This run uses the ASAP7 PDK with modified .lib files. The gates' delay, capacitance and power values were changed, so the results differ from those of the original ASAP7. The other PDK files (.lef, .gds, wire RC) are unchanged.

===== src/rtl/pipe_skid_stage.sv =====
// pipe_skid_stage: two-entry skid buffer that gives full throughput while keeping in_ready off the out_ready path.
module pipe_skid_stage #(
  parameter int DW             = 32,
  parameter bit CLEAR_ON_FLUSH = 1'b1,
  parameter int CNT_W          = 16
) (
  input  logic             clk,
  input  logic             rst,
  input  logic             flush,
  input  logic             in_valid,
  output logic             in_ready,
  input  logic [DW-1:0]    in_data,
  output logic             out_valid,
  input  logic             out_ready,
  output logic [DW-1:0]    out_data,
  output logic [1:0]       occupancy,
  output logic [CNT_W-1:0] bp_cycles
);
  typedef enum logic [1:0] {EMPTY = 2'd0, ONE = 2'd1, FULL = 2'd2} state_t;
  state_t           state_q, state_d;
  logic [DW-1:0]    main_q, main_d, skid_q, skid_d;
  logic [CNT_W-1:0] bp_q, bp_d;
  logic             acc, iss;
  assign in_ready  = state_q != FULL;
  assign out_valid = state_q != EMPTY;
  assign out_data  = main_q;
  assign occupancy = state_q;
  assign bp_cycles = bp_q;
  assign acc       = in_valid & in_ready;
  assign iss       = out_valid & out_ready;
  always_comb begin
    state_d = state_q;
    main_d  = main_q;
    skid_d  = skid_q;
    bp_d    = (out_valid & ~out_ready & ~&bp_q) ? bp_q + 1'b1 : bp_q;
    if (flush) begin
      state_d = EMPTY;
      main_d  = CLEAR_ON_FLUSH ? '0 : main_q;
      skid_d  = CLEAR_ON_FLUSH ? '0 : skid_q;
    end else begin
      case (state_q)
        EMPTY: if (acc) begin
          main_d  = in_data;
          state_d = ONE;
        end
        ONE: begin
          main_d  = (acc & iss) ? in_data : main_q;
          skid_d  = (acc & ~iss) ? in_data : skid_q;
          state_d = (acc & ~iss) ? FULL : (iss & ~acc) ? EMPTY : ONE;
        end
        FULL: if (iss) begin
          main_d  = skid_q;
          state_d = ONE;
        end
        default: state_d = EMPTY;
      endcase
    end
  end
  always_ff @(posedge clk or negedge rst) begin
    if (!rst) begin
      state_q <= EMPTY;
      main_q  <= '0;
      skid_q  <= '0;
      bp_q    <= '0;
    end else begin
      state_q <= state_d;
      main_q  <= main_d;
      skid_q  <= skid_d;
      bp_q    <= bp_d;
    end
  end
endmodule


===== config.mk =====
export PLATFORM = asap7
export DESIGN_NAME = pipe_skid_stage
export DESIGN_NICKNAME = d
export VERILOG_FILES = /design/src/rtl/pipe_skid_stage.sv
export SDC_FILE = /design/constraint.sdc
export NUM_CORES = 1
export LEC_CHECK = 0
export ABC_AREA = 1
export BUFFER_PORTS_ARGS = -buffer_cell BUFx2_ASAP7_75t_R
export CORE_UTILIZATION = 51
export CORNER = WC
export CTS_CLUSTER_DIAMETER = 40
export DETAILED_ROUTE_END_ITERATION = 10
export GPL_TIMING_DRIVEN = 0
export HOLD_SLACK_MARGIN = 10.0
export PLACE_DENSITY = 0.75
export SLEW_MARGIN = 40
export SYNTH_ARGS = -nofsm -noshare
export SYNTH_HDL_FRONTEND = slang
export SYNTH_SLANG_ARGS = --single-unit
export WC_NLDM_LIB_FILES = /design/modified/asap7sc7p5t_AO_RVT_SS_nldm_211120.lib /design/modified/asap7sc7p5t_INVBUF_RVT_SS_nldm_220122.lib /design/modified/asap7sc7p5t_OA_RVT_SS_nldm_211120.lib /design/modified/asap7sc7p5t_SIMPLE_RVT_SS_nldm_211120.lib /design/modified/asap7sc7p5t_SEQ_RVT_SS_nldm_220123.lib

===== constraint.sdc =====
# times in ps, capacitances in fF
create_clock -name clk -period 500 [get_ports clk]
set_input_delay 100 -clock clk [delete_from_list [all_inputs] [get_ports clk]]
set_output_delay 100 -clock clk [all_outputs]
set_load 5 [all_outputs]

===== asap7_excerpts/config.mk =====
# Excerpt of asap7/config.mk
# A value set with ?= is a default, which the design's own settings replace.
export DONT_USE_CELLS          = *x1p*_ASAP7* *xp*_ASAP7*
export DONT_USE_CELLS          += SDF* ICG*
export IO_PLACER_H             ?= M4
export IO_PLACER_V             ?= M5
export PLACE_DENSITY ?= 0.60
export MIN_ROUTING_LAYER       ?= M2
export MIN_CLK_ROUTING_LAYER   ?= M4
export MAX_ROUTING_LAYER       ?= M7

===== asap7_excerpts/tech.lef =====
# Excerpt of asap7/lef/asap7_tech_1x_201209.lef
LAYER M1
  TYPE ROUTING ;
  DIRECTION VERTICAL ;
  PITCH 0.036 ;
  WIDTH 0.018 ;
END M1
LAYER M2
  TYPE ROUTING ;
  DIRECTION HORIZONTAL ;
  WIDTH 0.018 ;
  PITCH 0.045 0.036 ;
END M2
LAYER M3
  TYPE ROUTING ;
  DIRECTION VERTICAL ;
  PITCH 0.036 ;
  WIDTH 0.018 ;
END M3
LAYER M4
  TYPE ROUTING ;
  DIRECTION HORIZONTAL ;
  PITCH 0.048 ;
  WIDTH 0.024 ;
END M4
LAYER M5
  TYPE ROUTING ;
  DIRECTION VERTICAL ;
  PITCH 0.048 ;
  WIDTH 0.024 ;
END M5
LAYER M6
  TYPE ROUTING ;
  DIRECTION HORIZONTAL ;
  PITCH 0.064 ;
  WIDTH 0.032 ;
END M6
LAYER M7
  TYPE ROUTING ;
  DIRECTION VERTICAL ;
  PITCH 0.064 ;
  WIDTH 0.032 ;
  TYPE ROUTING ;
  DIRECTION VERTICAL ;
END M7
# Excerpt of asap7/lef/asap7sc7p5t_28_R_1x_220121a.lef
SITE asap7sc7p5t
  CLASS CORE ;
  SIZE 0.054 BY 0.270 ;
END asap7sc7p5t

===== asap7_excerpts/setRC.tcl =====
# Excerpt of asap7/setRC.tcl
# Resistance in kohm and capacitance in fF, per um of wire. Final timing uses extracted values instead.
set_layer_rc -layer M2 -resistance 4.62311E-02 -capacitance 1.84542E-01
set_layer_rc -layer M3 -resistance 3.63251E-02 -capacitance 1.53955E-01
set_layer_rc -layer M4 -resistance 2.03083E-02 -capacitance 1.89434E-01
set_layer_rc -layer M5 -resistance 1.93005E-02 -capacitance 1.71593E-01
set_layer_rc -layer M6 -resistance 1.18619E-02 -capacitance 1.76146E-01
set_layer_rc -layer M7 -resistance 1.25311E-02 -capacitance 1.47030E-01
set_wire_rc -signal -resistance 3.23151E-02 -capacitance 1.73323E-01
set_wire_rc -clock -resistance 5.13971E-02 -capacitance 1.44549E-01

===== asap7_excerpts/modified/cells.lib =====
/* modified .lib (not the original values) */
/* An excerpt, not the whole library; the values are the modified ones that the flow read. Cells:
   for some kinds of gate, the type with the most total area after synthesis of the first run. It
   also covers part of the worst setup path after synthesis of the first run. Delay tables are given
   for some arcs of that path, cut to the rows and columns near its slews and loads. Where several
   tables fit an arc's edges, the slowest sets its delay; tables that set no delay on this path are
   left out. The other tables are samples, cut to their first index points. Units and nominal
   conditions, the same in each file, are given once. Other cells, attributes and tables are
   omitted. */
/* /design/modified/asap7sc7p5t_AO_RVT_SS_nldm_211120.lib (modified) */
library (asap7sc7p5t_AO_RVT_SS_nldm_211120) {
  delay_model : table_lookup;
  capacitive_load_unit (1,ff);
  leakage_power_unit : "1pW";
  time_unit : "1ps";
  voltage_unit : "1V";
  nom_voltage : 0.63;
  lu_table_template (delay_template_7x7_x1) {
    variable_1 : input_net_transition;
    variable_2 : total_output_net_capacitance;
  }
  cell (AO22x1_ASAP7_75t_R) {
    area : 0.13122;
    leakage_power () {
      value : 2189.67;
    }
    pin (Y) {
      direction : output;
      function : "(A1 * A2) + (B1 * B2)";
      timing () {
        related_pin : "A1";
        timing_sense : positive_unate;
        timing_type : combinational;
        cell_rise (delay_template_7x7_x1) {
          index_1 ("5, 10, 20");
          index_2 ("0.72, 1.44, 2.88");
          values ( \
            "38.0261, 45.1086, 57.5918", \
            "39.7183, 46.8002, 59.2799", \
            "42.9457, 50.0199, 62.5074" \
          );
        }
      }
    }
    pin (A1) {
      direction : input;
      capacitance : 0.423846;
    }
    pin (A2) {
      direction : input;
      capacitance : 0.464428;
    }
    pin (B1) {
      direction : input;
      capacitance : 0.451168;
    }
    pin (B2) {
      direction : input;
      capacitance : 0.482365;
    }
  }
}
/* /design/modified/asap7sc7p5t_INVBUF_RVT_SS_nldm_220122.lib (modified) */
library (asap7sc7p5t_INVBUF_RVT_SS_nldm_211120) {
  lu_table_template (delay_template_7x7_x1) {
    variable_1 : input_net_transition;
    variable_2 : total_output_net_capacitance;
  }
  cell (BUFx2_ASAP7_75t_R) {
    area : 0.0729;
    leakage_power () {
      value : 2489.39;
    }
    pin (Y) {
      direction : output;
      function : "A";
    }
    pin (A) {
      direction : input;
      capacitance : 0.6078;
    }
  }
  cell (BUFx6f_ASAP7_75t_R) {
    area : 0.1458;
    pin (Y) {
      direction : output;
      function : "A";
      timing () {
        related_pin : "A";
        timing_sense : positive_unate;
        timing_type : combinational;
        cell_rise (delay_template_7x7_x1) {
          index_1 ("80, 160");
          index_2 ("5.76, 11.52");
          values ( \
            "47.2667, 54.328", \
            "61.0774, 68.3527" \
          );
        }
      }
    }
    pin (A) {
      direction : input;
      capacitance : 1.34309;
    }
  }
  cell (INVx1_ASAP7_75t_R) {
    area : 0.04374;
    leakage_power () {
      value : 947.592;
    }
    pin (Y) {
      direction : output;
      function : "!A";
      timing () {
        related_pin : "A";
        timing_sense : negative_unate;
        timing_type : combinational;
        cell_fall (delay_template_7x7_x1) {
          index_1 ("80, 160");
          index_2 ("2.88, 5.76");
          values ( \
            "51.0722, 71.159", \
            "69.7072, 98.2198" \
          );
        }
      }
    }
    pin (A) {
      direction : input;
      capacitance : 0.625067;
    }
  }
}
/* /design/modified/asap7sc7p5t_OA_RVT_SS_nldm_211120.lib (modified) */
library (asap7sc7p5t_OA_RVT_SS_nldm_211120) {
  lu_table_template (delay_template_7x7_x1) {
    variable_1 : input_net_transition;
    variable_2 : total_output_net_capacitance;
  }
  power_lut_template (power_template_7x7_x1) {
    variable_1 : input_transition_time;
    variable_2 : total_output_net_capacitance;
  }
  cell (OAI21x1_ASAP7_75t_R) {
    area : 0.11664;
    leakage_power () {
      value : 1603.74;
    }
    pin (Y) {
      direction : output;
      function : "(!A1 * !A2) + (!B)";
      timing () {
        related_pin : "B";
        timing_sense : negative_unate;
        timing_type : combinational;
        when : "(!A1 * A2)";
        cell_rise (delay_template_7x7_x1) {
          index_1 ("20, 40");
          index_2 ("0.72, 1.44");
          values ( \
            "17.1964, 21.089", \
            "22.6998, 28.1364" \
          );
        }
      }
      internal_power () {
        related_pin : "B";
        when : "(!A1 * A2)";
        rise_power (power_template_7x7_x1) {
          index_1 ("5, 10");
          index_2 ("0.72, 1.44");
          values ( \
            "0.203044, 0.205585", \
            "0.199435, 0.20197" \
          );
        }
      }
    }
    pin (A1) {
      direction : input;
      capacitance : 0.904851;
    }
    pin (A2) {
      direction : input;
      capacitance : 0.769443;
    }
    pin (B) {
      direction : input;
      capacitance : 1.02745;
    }
  }
}
/* /design/modified/asap7sc7p5t_SIMPLE_RVT_SS_nldm_211120.lib (modified) */
library (asap7sc7p5t_SIMPLE_RVT_SS_nldm_211120) {
  lu_table_template (delay_template_7x7_x1) {
    variable_1 : input_net_transition;
    variable_2 : total_output_net_capacitance;
  }
  power_lut_template (power_template_7x7_x1) {
    variable_1 : input_transition_time;
    variable_2 : total_output_net_capacitance;
  }
  cell (AND2x2_ASAP7_75t_R) {
    area : 0.08748;
    leakage_power () {
      value : 3342.52;
    }
    pin (Y) {
      direction : output;
      function : "(A * B)";
      timing () {
        related_pin : "A";
        timing_sense : positive_unate;
        timing_type : combinational;
        cell_rise (delay_template_7x7_x1) {
          index_1 ("5, 10");
          index_2 ("1.44, 2.88");
          values ( \
            "22.9486, 27.55", \
            "24.105, 28.7042" \
          );
        }
      }
    }
    pin (A) {
      direction : input;
      capacitance : 0.402746;
    }
    pin (B) {
      direction : input;
      capacitance : 0.441349;
    }
  }
  cell (NAND2x1_ASAP7_75t_R) {
    area : 0.08748;
    leakage_power () {
      value : 1438.06;
    }
    pin (Y) {
      direction : output;
      function : "(!A) + (!B)";
      timing () {
        related_pin : "B";
        timing_sense : negative_unate;
        timing_type : combinational;
        cell_fall (delay_template_7x7_x1) {
          index_1 ("20, 40");
          index_2 ("0.72, 1.44");
          values ( \
            "15.7001, 19.9194", \
            "20.2655, 26.0595" \
          );
        }
      }
      internal_power () {
        related_pin : "B";
        rise_power (power_template_7x7_x1) {
          index_1 ("5, 10");
          index_2 ("0.72, 1.44");
          values ( \
            "0.205929, 0.21237", \
            "0.197472, 0.205537" \
          );
        }
      }
    }
    pin (A) {
      direction : input;
      capacitance : 0.869405;
    }
    pin (B) {
      direction : input;
      capacitance : 0.868977;
    }
  }
  cell (NOR2x1_ASAP7_75t_R) {
    area : 0.08748;
    leakage_power () {
      value : 1812.39;
    }
    pin (Y) {
      direction : output;
      function : "(!A * !B)";
      timing () {
        related_pin : "A";
        timing_sense : negative_unate;
        timing_type : combinational;
        cell_rise (delay_template_7x7_x1) {
          index_1 ("5, 10");
          index_2 ("0.72, 1.44, 2.88");
          values ( \
            "19.662, 26.2187, 39.1888", \
            "21.9633, 28.5686, 41.592" \
          );
        }
      }
    }
    pin (A) {
      direction : input;
      capacitance : 0.864989;
    }
    pin (B) {
      direction : input;
      capacitance : 0.879202;
    }
  }
  cell (OR3x1_ASAP7_75t_R) {
    area : 0.08748;
    leakage_power () {
      value : 1670.42;
    }
    pin (Y) {
      direction : output;
      function : "(A) + (B) + (C)";
    }
    pin (A) {
      direction : input;
      capacitance : 0.576638;
    }
    pin (B) {
      direction : input;
      capacitance : 0.536448;
    }
    pin (C) {
      direction : input;
      capacitance : 0.536995;
    }
  }
  cell (OR4x1_ASAP7_75t_R) {
    area : 0.10206;
    pin (Y) {
      direction : output;
      function : "(A) + (B) + (C) + (D)";
      timing () {
        related_pin : "B";
        timing_sense : positive_unate;
        timing_type : combinational;
        cell_fall (delay_template_7x7_x1) {
          index_1 ("40, 80, 160");
          index_2 ("2.88, 5.76");
          values ( \
            "61.337, 74.7285", \
            "67.7886, 81.1976", \
            "77.4411, 91.3552" \
          );
        }
      }
    }
    pin (A) {
      direction : input;
      capacitance : 0.581687;
    }
    pin (B) {
      direction : input;
      capacitance : 0.535374;
    }
    pin (C) {
      direction : input;
      capacitance : 0.531146;
    }
    pin (D) {
      direction : input;
      capacitance : 0.551193;
    }
  }
  cell (TIEHIx1_ASAP7_75t_R) {
    area : 0.04374;
    leakage_power () {
      value : 1.17366;
    }
    pin (H) {
      direction : output;
      function : "1";
    }
  }
  cell (XOR2x2_ASAP7_75t_R) {
    area : 0.16038;
    leakage_power () {
      value : 3324.45;
    }
    pin (Y) {
      direction : output;
      function : "(A * !B) + (!A * B)";
      timing () {
        related_pin : "A";
        timing_sense : positive_unate;
        timing_type : combinational;
        when : "!B";
        cell_rise (delay_template_7x7_x1) {
          index_1 ("5, 10, 20");
          index_2 ("1.44, 2.88, 5.76");
          values ( \
            "35.9602, 42.6069, 54.0591", \
            "37.5459, 44.1783, 55.6224", \
            "40.2773, 46.9096, 58.3353" \
          );
        }
      }
    }
    pin (A) {
      direction : input;
      capacitance : 0.889618;
    }
    pin (B) {
      direction : input;
      capacitance : 0.946214;
    }
  }
}
/* /design/modified/asap7sc7p5t_SEQ_RVT_SS_nldm_220123.lib (modified) */
library (asap7sc7p5t_SEQ_RVT_SS_nldm_220123) {
  lu_table_template (delay_template_7x7) {
    variable_1 : input_net_transition;
    variable_2 : total_output_net_capacitance;
  }
  power_lut_template (passive_power_template_7x1) {
    variable_1 : input_transition_time;
  }
  cell (DFFASRHQNx1_ASAP7_75t_R) {
    area : 0.37908;
    leakage_power () {
      value : 3163.47;
    }
    pin (QN) {
      direction : output;
      function : "IQN";
      timing () {
        related_pin : "CLK";
        timing_sense : non_unate;
        timing_type : rising_edge;
        cell_rise (delay_template_7x7) {
          index_1 ("5, 10, 20");
          index_2 ("2.88, 5.76");
          values ( \
            "138.745, 170.655", \
            "141.394, 173.303", \
            "146.725, 178.634" \
          );
        }
      }
    }
    pin (CLK) {
      direction : input;
      capacitance : 0.394924;
      internal_power () {
        when : "(!D * !RESETN * !SETN * !QN)";
        rise_power (passive_power_template_7x1) {
          index_1 ("5, 10");
          values ( \
            "0.222881, 0.221231" \
          );
        }
      }
    }
    pin (D) {
      direction : input;
      capacitance : 0.480308;
    }
    pin (RESETN) {
      direction : input;
      capacitance : 0.640663;
    }
    pin (SETN) {
      direction : input;
      capacitance : 0.934033;
    }
    ff (IQN,IQNN) {
      clear : "!SETN";
      clocked_on : "CLK";
      next_state : "!D";
      preset : "!RESETN";
    }
  }
}

Results with the modified .lib:
# == Yosys cells after proc, flatten, opt, wreduce, memory -nomap -nowiden ==
# Cells that the tools add are included.
# op_classes
addsub,1
n_mux,14
n_eq_ne,6
reduce_logical,10
bitwise,10
# op_table
operator,count
two-way mux 32 bit,7
one-hot mux 32 bit (3 select lines),1
adder 16 x 1 -> 16 bit (second input constant),1
AND reduction 16 bit,1
!= test 3 bit (second input constant),3
two-way mux 2 bit,4
bitwise AND 1 bit,7
one-hot mux 2 bit (3 select lines),1
nonzero test 2 bit,3
AND reduction 2 bit,2
AND reduction 4 bit,1
nonzero test 4 bit,1
inverter 1 bit,3
== test 2 x 1 -> 1 bit (second input constant),1
== test 2 bit (second input constant),1
zero test 2 bit,1
!= test 2 bit (second input constant),1
zero test 1 bit,1
two-way mux 1 bit,1
# word_totals
out_inout_bits,52
ff_bits,82
elab_cells,45

# == Depth between registers and ports, before layout ==
# Gate-level depths: netlist of the first run.
# logic_depth
depth_word,8
ltp_mapped,7
mapped_depth_nobuf,7

# == Worst setup path after synthesis of the first run ==
# No wires, ideal clock.
# synth_path
path_kind,flip-flop to flip-flop
from,"register state_q[0], in the netlist occupancy[0]"
to,"register main_q[10], in the netlist out_data[10]"
slack_ps,3.0
t_required_ps,442.7
synth_period_minus_slack_ps,497.0
setup_ps,57.3
arrival_ps,439.6
n_path_buf,1
stages_incl_launch_ff,7
cell_sequence,DFFASRHQNx1 > INVx1 > OR4x1 > NAND2x2 > BUFx6f > NAND2x1 > OAI21x1
# synth_between
elab_chain_cells,5
# synth_rtl
element,line,text
from (decl),20,"state_t state_q, state_d;"
from (signal assigned),66,state_q <= state_d;
!= test 2 bit or nonzero test 2 bit (tied branches),"24, 25",
"bitwise AND 1 bit, on equally long branches","29, 30",
bitwise AND 1 bit,47,main_d = (acc & iss) ? in_data : main_q;
!= test 3 bit (no source line),n/a,
AND reduction 4 bit (no source line),n/a,
to (signal assigned),67,main_q <= main_d;
to (decl),21,"logic [DW-1:0] main_q, main_d, skid_q, skid_d;"
# Parallel ways exist; a longest one is shown, timed or not.
# A chain may end at the register's enable or synchronous reset.

# == Worst setup path in the final report of the first run ==
# layout_path
from,"register state_q[1], in the netlist occupancy[1]"
to,"register main_q[21], in the netlist out_data[21]"
# The elaborated chain is that of the path after synthesis.

# == Cells and area after synthesis of the first run, for the excerpt's cell types ==
# synth_cells_by_type
cell,count,area_um2
DFFASRHQNx1,82,31.085
NAND2x1,80,6.998
OAI21x1,37,4.316
AO22x1,32,4.199
INVx1,88,3.849
OR3x1,38,3.324
AND2x2,26,2.274
XOR2x2,11,1.764
BUFx2,19,1.385
NOR2x1,14,1.225
BUFx6f,3,0.437
OR4x1,1,0.102
TIEHIx1,1,0.044
other types (8),56,5.293
total,488,66.295

# == Slew, load and delay along the worst setup path after synthesis of the first run ==
# No wires, ideal clock.
# synth_path_start
path_kind,flip-flop to flip-flop
launch_clk_at_ps,0.0
# synth_path_arcs
cell,arc,edges,input_slew_ps,load_cap_fF,arc_delay_ps
DFFASRHQNx1,CLK -> QN,rise -> rise,0.0,4.26,151.4
INVx1,A -> Y,rise -> fall,115.4,4.09,69.3
OR4x1,B -> Y,fall -> fall,76.7,3.11,68.3
NAND2x2,B -> Y,fall -> rise,37.8,9.62,58.8
BUFx6f,A -> Y,rise -> rise,91.3,8.76,52.9
NAND2x1,B -> Y,rise -> fall,30.1,1.03,20.2
OAI21x1,B -> Y,fall -> rise,31.2,0.48,18.7
# synth_capture
arrival_ps,439.6
t_required_ps,442.7
slack_ps,3.0

Results with the modified .lib:
==> impl_summary.md, run 1 <==
Floorplan
The effective utilization at floorplan is 52.8%. The core region is 126 sq um. The overall die area is 180 sq um. Measured along the x axis, the die boundary spans 13.4 um. The I/O pin count is 89. Measured along the y axis, the die boundary spans 13.4 um. The number of placement rows is 41.

Timing
The worst path in the final design needs a cycle of 499 ps, including I/O delays and setup. The number of pins exceeding their max-slew limit in the final report is 0. Setup repair after global routing could not meet its margin everywhere. The worst-margin pin slew is 113 ps. The final worst hold slack is 20.8 ps. The relative slew slack is 64.8%. Setup total negative slack on the finished layout was measured at 0 ps. The smallest setup slack after layout is 0.922 ps. The highest attainable clock frequency is 2.00 GHz. On the final layout, the worst clock skew is 6.89 ps. The final hold violation count was 0.

Setup violations remaining at the end of the flow were counted as 0. Dividing the final minimum period by the clock period gives 99.8%.

Drt
The total detailed-routing wirelength is 1370 um. The M2 wire length is 499 um. Summing over every cut layer, the via total after detailed routing is 4886. The routed via count divided by cell count is 6.23. The count of TritonRoute iterations in the first routing pass is 3. The M3 wirelength from detailed routing is 672 um. The wire length on M4 is 133 um. The count of antenna-violating nets left after detailed routing is 0. The wire length per cell after detailed routing is 1.75 um. The uppermost layer routed is M5. The count of unresolved DRC violations after routing is 0.

In this run, the number of DRC markers left after iteration 0 of detailed routing was 62.

Placement
OpenSTA, run right after detailed placement, puts the worst setup slack at -48.0 ps. In this run the cell area measured after placement is 79.2 sq um. The wire-length estimate of the detail-placed layout is 1010 um. The count of buffers added on input and output ports is 87.

At the end of routability-driven placement, the weighted congestion stood at 0.544. The instance count after placement with tap cells included is 740.

CTS
CTS built an H-tree with a depth of 3. The number of buffers added by the clock tree synthesis step is 9. The clock-pin slew on the worst setup and hold paths is 36 ps.

TritonCTS built the clock tree. The cell sitting at the root of the clock tree is a BUFx4_ASAP7_75t_R. The maximum count of clock buffers along a single path is 2. For this design, the sink count on the clock tree is 82. The clock latency reported for the late side of the worst-skew pair is 99 ps.

Pwr
The power density of the placed cells is 4560 nW/um^2. The reported leakage power is 0.985 uW. The worst supply voltage drop on vdd is 1.66 mV.

Outcome
The flow ran to the end, and the final reports show no timing, DRC or antenna violations.

Logic synthesis
Counting flops and latches in the post-synthesis netlist gives 82. In this run the cell area of the synthesized design comes to 66.3 sq um. The number of different library cells in the post-synthesis netlist is 21. The average cell area after synthesis is 0.136 sq um. The number of warnings printed during yosys synthesis is 1. The post-synthesis cell count is 488. Summing the sequential cell areas from Yosys gives 46.9% of the chip area.

Setup path
The class of the most critical setup path is flop to flop. The kind of end point of the critical path is a flop. Along the worst path, the maximum fanout reaches 10. Data on the critical path is required at its endpoint by 554 ps. Among all stages on the critical path, the largest delay is contributed by DFFASRHQNx1_ASAP7_75t_R.

The critical path goes through BUFx3 -> AND2x2 -> OR4x1 -> NAND2x2 -> BUFx6f -> NAND2x1 -> OAI21x1. The arrival time of the worst setup path is 553 ps. STA classifies the critical path startpoint as a flop. The worst register-to-register path has a depth of 7.

The delay of the slowest cell on the worst path is 156 ps.

Global routing
For this run, the total global-route usage over all layers was measured as 9.58%. The first global-routing pass estimated 2190 um of wire. The largest net degree at the start of global routing is 37. The sum of overflow across all layers after global routing is 0.

The number of global-route vias before repair is 4647.

Cells and area
Summing all non-filler instances in the final layout gives an area of 83.7 sq um. In the final design database the tool counted 734 nets. 0 antenna diodes ended up in the layout.

The count of placed standard cells in the final layout, fillers left out is 784. The post-route netlist has 28.9% of its cells at a drive strength greater than 1. The area growth from synthesis to layout is 26.2%.

Fill cells in the final layout number 688.

Run
Max-cap violations in this run came to 0.

Min path
The min-delay analysis places its worst path in the category input pin to asynchronous set/reset pin.
[power breakdown]
group / switching (uW) / total [uW] / leakage [uW] / internal (uW)
Sequential: 9.86 / 141 / 0.133 / 131
Clock: 48.3 / 86.5 / 0.0293 / 38.2
Combinational: 86.9 / 154 / 0.823 / 66.4
[cells in the mapped netlist]
cell                     count  area, sq um
AND2x2_ASAP7_75t_R          26         2.27
AND3x1_ASAP7_75t_R          12         1.05
AND4x1_ASAP7_75t_R           1        0.102
AO21x1_ASAP7_75t_R          32         2.80
AO22x1_ASAP7_75t_R          32         4.20
BUFx2_ASAP7_75t_R           19         1.39
BUFx3_ASAP7_75t_R            4        0.350
BUFx6f_ASAP7_75t_R           3        0.437
DFFASRHQNx1_ASAP7_75t_R     82         31.1
INVx1_ASAP7_75t_R           88         3.85
INVx2_ASAP7_75t_R            1       0.0583
NAND2x1_ASAP7_75t_R         80         7.00
NAND2x2_ASAP7_75t_R          1        0.146
NAND3x1_ASAP7_75t_R          4        0.642
NOR2x1_ASAP7_75t_R          14         1.22
OAI21x1_ASAP7_75t_R         37         4.32
OAI22x1_ASAP7_75t_R          1        0.146
OR3x1_ASAP7_75t_R           38         3.32
OR4x1_ASAP7_75t_R            1        0.102
TIEHIx1_ASAP7_75t_R          1       0.0437
XOR2x2_ASAP7_75t_R          11         1.76
[cell type report]
| type | count | area, sq um | share of cell area [%] |
|---|---|---|---|
| Buffer | 26 | 2.49 | 2.98 |
| Clock buffer | 14 | 1.30 | 1.55 |
| Clock inverter | 2 | 0.146 | 0.174 |
| Inverter | 89 | 3.95 | 4.72 |
| Multi-Input combinational cell | 290 | 29.3 | 35.0 |
| Sequential cell | 82 | 31.1 | 37.2 |
| Tap cell | 82 | 2.39 | 2.86 |
| Tie cell | 82 | 3.59 | 4.29 |
| Timing Repair Buffer | 117 | 9.39 | 11.2 |
[final timing paths]
kind	from	endpoint	slack [ps]
worst min register to register	bp_cycles[15]$_DFFE_PN0P_	bp_cycles[15]$_DFFE_PN0P_	131
worst min-delay path	rst	out_data[19]$_DFFE_PN0P_	21
min in group clk	in_data[13]	skid_q[13]$_DFFE_PN0P_	29
worst max register to register	occupancy[1]$_DFFE_PN0P_	out_data[21]$_DFFE_PN0P_	0.9
worst max-delay path	occupancy[1]$_DFFE_PN0P_	out_data[21]$_DFFE_PN0P_	0.9
max in group asynchronous	rst	out_data[16]$_DFFE_PN0P_	417
[logic make-up after synthesis]
kind of cell / share of synthesized area (%)
buf+inv: 9.17
other cells: 0.0660
xor+xnor: 2.66
simple gates: 23.9
flops: 46.9
compound gates: 17.3
[repair_timing]
action                                 4_1_cts  5_1_grt
pin swaps                                    2        2
gates resized for setup                     15       14
setup buffers                               15       11
setup endpoints to repair                   40       35
hold buffers                                 2        0
endpoints found under the hold margin       16        0
[critical path, delay by kind of cell (launching register included)]
| family | cells | cell delay [ps] |
|---|---|---|
| and+or+nand+nor | 4 | 171 |
| DFF | 1 | 156 |
| buffers and inverters | 2 | 106 |
| AOI/OAI and AO/OA | 1 | 19 |
[state kept, by name, indices dropped and copies added, names as in the netlist]
name,count
bp_cycles,16
out_data,32
occupancy,2
skid_q,32
[through the flow]
step,util [%],power (uW)
final,66.6,382
after global routing,66.6,396
after CTS,65.6,381
after detailed placement,63.1,287
after global placement,62.6,284
after floorplan,-,251
[layout by cell type, fill, tap and decap left out, drive strengths merged]
cell type and instances:
AND4 1, NAND2 81, OR4 1, BUF 157, XOR2 11, OR3 38
AND2 26, AND3 12, NAND3 4, OAI21 37, AO21 32, NOR2 14
INV 91, TIEHI 82, AO22 32, OAI22 1, DFFASRHQN 82
[per-layer routing]
| layer | GRT usage, % | vias up |
|---|---|---|
| M1 | - | 1880 |
| M7 | 0 | - |
| M6 | 0 | 0 |
| M5 | 4.15 | 0 |
| M4 | 2.83 | 63 |
| M2 | 21.0 | 2645 |
| M3 | 19.3 | 298 |
(Power assumes the default switching activity.)
==> run 2, diff against run 1 <==
--- a/config.mk
+++ b/config.mk
@@ -14,6 +14,7 @@
 export GPL_TIMING_DRIVEN = 0
 export HOLD_SLACK_MARGIN = 10.0
 export PLACE_DENSITY = 0.75
+export REMOVE_ABC_BUFFERS = 1
 export SLEW_MARGIN = 40
 export SYNTH_ARGS = -nofsm -noshare
 export SYNTH_HDL_FRONTEND = slang
Results with the modified .lib:
==> run 2 against run 1 <==
The flow now finishes with violations (negative setup slack). Non-clock buffer count up 27. Cell count up 3.4%. Sequential power about the same. Clock power up 2%. Register-to-register slack worse by 29 ps. Die area unchanged. Worst setup slack worse by 29 ps. Sequential share of layout area down 2.2 points. Clock skew up 0.48 ps. Wire length up 2.5%. Design area up 6.2%.
==> impl_summary.md, run 2 (synthesis gave the netlist of run 1 again) <==
Global routing
The sum of overflow across all layers after global routing is 0 (unchanged). The largest net degree at the start of global routing is 37 (unchanged). The global-route wire length before repair came to 2250 um (+2.7%). The number of global-route vias before repair is 4840 (+4.2%). The aggregate global-route resource usage is 9.80% (+0.21 points).

Timing
The aggregate negative setup slack was -567 ps (-567 ps). The final hold violation count came to 0 (unchanged). The relative slew slack is 46.7% (-18 points). The number of pins exceeding their max-slew limit in the final report is 0 (unchanged). The fraction of the cycle the final worst path needs is 106% (+5.8 points). The highest attainable clock frequency is 1.89 GHz (-5.5%). The post-layout minimum cycle time was 528 ps (+29.1 ps).

The worst setup skew after layout is 7.36 ps (+0.477 ps). The worst-margin pin slew came to 171 ps (+57.9 ps). The smallest setup slack after layout is -28.1 ps (-29.1 ps).

The count of endpoints failing setup in the final report is 29 (+29). Setup repair after global routing could not meet its margin everywhere.

Drt
The routed via count divided by cell count is 6.26 (+0.47%). The first-iteration detailed-routing DRC count is 87 (+40%). The M3 wirelength from detailed routing is 713 um (+6.1%). The count of antenna-violating nets left after detailed routing came to 0 (unchanged).

The count of TritonRoute iterations in the first routing pass is 3 (unchanged). The total detailed-routing wirelength came to 1410 um (+2.5%). The count of unresolved DRC violations after routing came to 0 (unchanged).

The wire length per cell after detailed routing is 1.73 um (-0.93%). The M2 wire length is 509 um (+2.0%). The wire length on M4 is 114 um (-14%). The total number of vias came to 5078 (+3.9%).

Cells and area
Relative to the synthesized area, the layout overhead comes to 34.1%. The final antenna diode count is 0 (unchanged). The fraction of the core area covered by cells at the end of the flow came to 70.8% (+4.2 points). The area of all placed cells without fillers came to 88.9 sq um (+6.2%).

The fraction of final layout cells sized beyond drive strength 1 is 35.0% (+6.1 points). The top cell types in the final layout, fill and taps aside, are 122 x BUFx2_ASAP7_75t_R, 87 x INVx1_ASAP7_75t_R, 82 x DFFASRHQNx1_ASAP7_75t_R, 82 x TIEHIx1_ASAP7_75t_R, 51 x NAND2x1_ASAP7_75t_R. The filler cell count is 664 (-3.5%). The number of nets in the final layout is 761 (+3.7%). The most frequent standard cell in the layout excluding fill and tap cells is BUFx2_ASAP7_75t_R.

Pwr
The worst supply voltage drop on vdd is 1.78 mV (+6.9%). The reported leakage power is 1.14 uW (+15%). The power density of the placed cells is 4520 nW/um^2 (-0.92%).

Placement
The port buffer count is 88 (+1.1%). The routability congestion estimate is 0.543 (-0.13%). The detailed-placement wirelength estimate is 994 um (-1.9%).

The cell area after placement is 80.3 sq um (+1.3%).

Setup path
The type of element launching the critical path is a flop. The worst setup path is captured at a flop. The arrival time of the worst setup path came to 585 ps (+32 ps). The critical path required time is 557 ps (+3 ps). The delay of the slowest cell on the worst path is 148 ps (-8 ps). The largest fanout of any net on the critical path is 7 (-3). The class of the most critical setup path is flop to flop. The library cell contributing the largest single delay on the critical path is DFFASRHQNx1_ASAP7_75t_R. The logic depth of the worst register-to-register path was 11 (+4).

By instance count, the cell type seen most on the critical path is BUFx6f_ASAP7_75t_R. Traced cell by cell, the critical path runs through BUFx3 -> BUFx6f -> BUFx6f -> AND3x1 -> OR3x1 -> NAND2x2 -> BUFx3 -> BUFx6f -> BUFx12f -> NAND2x2 -> OAI21x1.

Floorplan
The overall die area is 180 sq um (unchanged). The I/O pin count is 89 (unchanged). The effective utilization at floorplan is 52.8% (unchanged). The number of placement rows is 41 (unchanged). The y dimension of the die is 13.4 um (unchanged). The area inside the core boundary is 126 sq um (unchanged).

The die extent in x came to 13.4 um (unchanged).

CTS
TritonCTS built the clock tree. The number of buffers added by the clock tree synthesis step is 9 (unchanged). The cell chosen for the clock root is BUFx4_ASAP7_75t_R. The clock sink total is 82 (unchanged). The CTS H-tree depth is 3 (unchanged). The maximum count of clock buffers along a single path is 2 (unchanged).

The clock latency reported for the late side of the worst-skew pair is 100 ps (about the same). The clock-pin slew on the worst setup and hold paths is 39 ps (+3 ps).

Outcome
The checks that failed: negative setup slack. The flow ran to the end, but the final reports show violations.

Run
The number of max-cap violations came to 0 (unchanged).

Min path
The classification of the worst-slack hold path is input pin to asynchronous set/reset pin.
[run 2: cell count changes in the layout (fill, tap and decap cells not counted), sizes merged]
cell | before | now
BUF | 157 | 182
INV | 91 | 93
[run 2: final cells by class]
type,instances,area (sq um),share of cell area (%)
Clock buffer,12,1.17,1.31
Clock inverter,4,0.292,0.328
Inverter,89,3.97,4.46
Multi-Input combinational cell,290,30.8,34.6
Sequential cell,82,31.1,35.0
Tap cell,82,2.39,2.69
Tie cell,82,3.59,4.04
Timing Repair Buffer,170,15.6,17.6
[run 2: worst paths after layout]
kind,from,endpoint,slack [ps]
hold reg to reg,bp_cycles[15]$_DFFE_PN0P_,bp_cycles[15]$_DFFE_PN0P_,130
max in group asynchronous,rst,skid_q[5]$_DFFE_PN0P_,396
setup reg to reg,occupancy[1]$_DFFE_PN0P_,out_data[26]$_DFFE_PN0P_,-28
min in group clk,in_data[0],skid_q[0]$_DFFE_PN0P_,26
hold / removal,rst,out_data[30]$_DFFE_PN0P_,18
setup / recovery,occupancy[1]$_DFFE_PN0P_,out_data[26]$_DFFE_PN0P_,-28
[run 2: critical path: cells and delay by family, from the launching register on]
family                 cells  cell delay [ps]
flip-flops                 1              148
buffers and inverters      6              211
AND/OR/NAND/NOR            4              105
AO/OA/AOI/OAI              1               16
[run 2: per-layer routing]
layer  vias up  global-route usage [%]  part of all wire, %
M1        1934                       -                    -
M2        2803                    21.4                   36
M3         274                    20.0                   51
M4          67                    2.59                  8.1
M5           0                    4.15                  4.8
M6           0                       0                    0
M7           -                       0                    0
[run 2: through the flow]
stage | setup WS, ps | total power (uW) | hold WS (ps) | std cells
floorplan | -447 | 247 | 59.6 | 543
global placement | -549 | 282 | 130 | 713
detailed placement | -147 | 289 | 84.3 | 747
CTS | -26.9 | 397 | 16.4 | 800
global route | -38.3 | 416 | 12.3 | 811
finish | -28.1 | 402 | 17.7 | 811
[run 2: report_power, final]
part / switching (uW) / internal, uW / leakage, uW / total [uW]
sequential: 9.49 / 131 / 0.133 / 140
combinational: 93.6 / 78.5 / 0.974 / 173
clock: 50.9 / 37.3 / 0.0303 / 88.3
total: 154 / 247 / 1.14 / 402
[run 2: repair_timing]
action,4_1_cts,5_1_grt
hold endpoints to repair,19,0
setup endpoints to repair,74,34
pin swaps,6,2
setup buffers,38,11
resized for setup,53,14
hold buffers,2,0
==> run 3, diff against run 2 <==
--- a/config.mk
+++ b/config.mk
@@ -13,7 +13,8 @@
 export DETAILED_ROUTE_END_ITERATION = 10
 export GPL_TIMING_DRIVEN = 0
 export HOLD_SLACK_MARGIN = 10.0
-export PLACE_DENSITY = 0.75
+export MAX_ROUTING_LAYER = M5
+export PLACE_DENSITY = 0.72
 export REMOVE_ABC_BUFFERS = 1
 export SLEW_MARGIN = 40
 export SYNTH_ARGS = -nofsm -noshare
==> constraint.sdc (replaced) <==
# times in ps, capacitances in fF
create_clock -name clk -period 545 [get_ports clk]
set_input_delay 109 -clock clk [delete_from_list [all_inputs] [get_ports clk]]
set_output_delay 109 -clock clk [all_outputs]
set_load 5 [all_outputs]
Results with the modified .lib:
==> run 3 against run 2 <==
The flow now finishes without violations. Sequential power decreased by 6%. Wire length decreased by 3.6%. Die area unchanged. Critical endpoint is now out_data[9]$_DFFE_PN0P_. Largest power group unchanged.
==> impl_summary.md, run 3 (synthesis gave the netlist of run 1 again) <==
Timing
The worst setup skew after layout came to 8.22 ps (+0.854 ps). The relative slew slack came to 47.3% (+0.58 points). The highest attainable clock frequency is 1.86 GHz (-1.8%). The fraction of the cycle the final worst path needs is 98.7% (-7.0 points). The post-layout minimum cycle time is 538 ps (+9.63 ps). The number of pins exceeding their max-slew limit in the final report is 0 (unchanged). The final hold violation count is 0 (unchanged). The aggregate negative setup slack is 0 ps (+567 ps).

The count of endpoints failing setup in the final report is 0 (-100%). The worst-margin pin slew is 169 ps (-1.85 ps).

Floorplan
The I/O pin count is 89 (unchanged). The y dimension of the die is 13.4 um (unchanged). The number of placement rows is 41 (unchanged). The die extent in x is 13.4 um (unchanged). The area inside the core boundary came to 126 sq um (unchanged). The effective utilization at floorplan is 52.8% (unchanged).

The overall die area is 180 sq um (unchanged).

Drt
The total detailed-routing wirelength is 1350 um (-3.6%). The first-iteration detailed-routing DRC count is 73 (-16%). The routed via count divided by cell count was 6.13 (-2.1%). The count of unresolved DRC violations after routing came to 0 (unchanged). The count of TritonRoute iterations in the first routing pass was 4 (+1). The count of antenna-violating nets left after detailed routing was 0 (unchanged). The wire length per cell after detailed routing came to 1.73 um (about the same). The total number of vias is 4792 (-5.6%).

Global routing
The sum of overflow across all layers after global routing is 0 (unchanged). The M4 track demand over resource is 2.23% (-0.36 points). The global-route M2 utilization was 22.1% (+0.67 points). The routing usage on M3 is 18.7% (-1.3 points). The global-route wire length before repair is 2180 um (-3.4%). The largest net degree at the start of global routing came to 37 (unchanged). The number of global-route vias before repair came to 4523 (-6.5%). The global routing stage identified its most utilized layer as M2. The aggregate global-route resource usage came to 12.3% (+2.6 points).

CTS
The clock sink total was 82 (unchanged). The clock-pin slew on the worst setup and hold paths is 38 ps (about the same). CTS placed an instance of BUFx4_ASAP7_75t_R at the clock tree root. The maximum count of clock buffers along a single path is 2 (unchanged).

The clock latency reported for the late side of the worst-skew pair is 100 ps (about the same). The CTS H-tree depth was 3 (unchanged). The number of buffers added by the clock tree synthesis step was 9 (unchanged).

TritonCTS built the clock tree.

Setup path
The logic depth of the worst register-to-register path came to 10 (-1). The arrival time of the worst setup path is 592 ps (+6 ps). The critical path required time came to 599 ps (+42 ps). In this run the worst setup path terminates at out_data[9]$_DFFE_PN0P_. The start point of the critical path is occupancy[1]$_DFFE_PN0P_. The worst setup path is launched from a flop. The endpoint identified for the worst register-to-register timing path is out_data[9]$_DFFE_PN0P_. The launch point of the worst reg-to-reg path is occupancy[1]$_DFFE_PN0P_. The kind of end point of the critical path is a flop. The largest fanout of any net on the critical path came to 9 (+2). The register-to-register setup slack is 7 ps (+35 ps). The worst setup path is of the flop to flop kind.

Cells and area
The most frequent standard cell in the layout excluding fill and tap cells is BUFx2_ASAP7_75t_R. The number of nets in the final layout is 732 (-3.8%). In the layout the commonest cells are 113 x BUFx2_ASAP7_75t_R, 87 x INVx1_ASAP7_75t_R, 82 x DFFASRHQNx1_ASAP7_75t_R, 82 x TIEHIx1_ASAP7_75t_R, 79 x NAND2x1_ASAP7_75t_R.

The filler cell count came to 695 (+4.7%). The fraction of final layout cells sized beyond drive strength 1 came to 28.3% (-6.7 points). From synthesis to final layout, the design area changed by 25.9%.

The final antenna diode count is 0 (unchanged). The fraction of the core area covered by cells at the end of the flow is 66.5% (-4.3 points). The area of all placed cells without fillers is 83.5 sq um (-6.1%).

Pwr
The post-layout total power is 348 uW (-13%). The worst supply voltage drop on vdd is 1.50 mV (-15%). The reported leakage power is 0.991 uW (-13%). The power density of the placed cells is 4170 nW/um^2 (-7.8%).

Min path
The classification of the worst-slack hold path is input pin to asynchronous set/reset pin.

Run
The number of max-cap violations is 0 (unchanged).

Placement
The cell area after placement was 80.3 sq um (unchanged). The detailed-placement wirelength estimate came to 985 um (-0.93%). The port buffer count is 88 (unchanged).

The routability congestion estimate is 0.588 (+8.1%).

Outcome
The run finished with clean final reports.
==> run 3: how the worst min path moves through the flow <==
stage                              start                   endpoint  cells after the start
2_1_floorplan                        rst   bp_cycles[0]$_DFFE_PN0P_                      0
3_3_place_gp   bp_cycles[15]$_DFFE_PN0P_  bp_cycles[15]$_DFFE_PN0P_                      1
3_5_place_dp                         rst   out_data[16]$_DFFE_PN0P_                      1
4_1_cts                              rst    out_data[6]$_DFFE_PN0P_                      3
5_1_grt                              rst    out_data[6]$_DFFE_PN0P_                      3
6_report                             rst    out_data[0]$_DFFE_PN0P_                      3
==> run 3: report_power, final <==
group,switching (uW),total (uW),internal (uW)
Combinational,76.1,136,59.5
Clock,45.9,79.9,33.9
Sequential,11.3,132,120
Total,133,348,213
==> run 3: cell type report <==
type	count	area (sq um)	area share, %
repair buffers	141	11.9	14.2
clock buffers	12	1.17	1.40
well taps	82	2.39	2.86
inverters	89	3.95	4.73
multi-input cells	290	29.1	34.9
flip-flops and latches	82	31.1	37.2
clock inverters	4	0.277	0.332
tie cells	82	3.59	4.30
==> run 3: worst max-delay path, stage by stage (launching register included) <==
cell and delay [ps]:
DFFASRHQNx1_ASAP7_75t_R 143, BUFx3_ASAP7_75t_R 50, BUFx3_ASAP7_75t_R 36, AND2x2_ASAP7_75t_R 30, OR4x1_ASAP7_75t_R 53, NAND2x2_ASAP7_75t_R 37, BUFx6f_ASAP7_75t_R 37, BUFx6f_ASAP7_75t_R 34
BUFx12f_ASAP7_75t_R 33, NAND2x1_ASAP7_75t_R 18, OAI21x1_ASAP7_75t_R 18
==> run 3: routing by layer <==
layer | vias up | wire [um]
M7 | - | 0
M6 | 0 | 0
M5 | 0 | 54
M4 | 64 | 111
M3 | 278 | 672
M2 | 2574 | 516
M1 | 1876 | -
==> run 3: through the flow <==
stage               instances  setup slack [ps]  hold slack [ps]
floorplan                 543              -402             68.6
finish                    782              7.23             28.9
global route              782             -3.46             20.8
CTS                       773             -4.92             25.3
detailed placement        747              -119              100
global placement          713              -519              130
==> run 3: what timing repair did <==
item	4_1_cts	5_1_grt
gates resized for setup	12	2
setup endpoints to repair	70	19
pin swaps	2	2
setup buffers	11	11
hold buffers	3	0
endpoints found under the hold margin	28	0
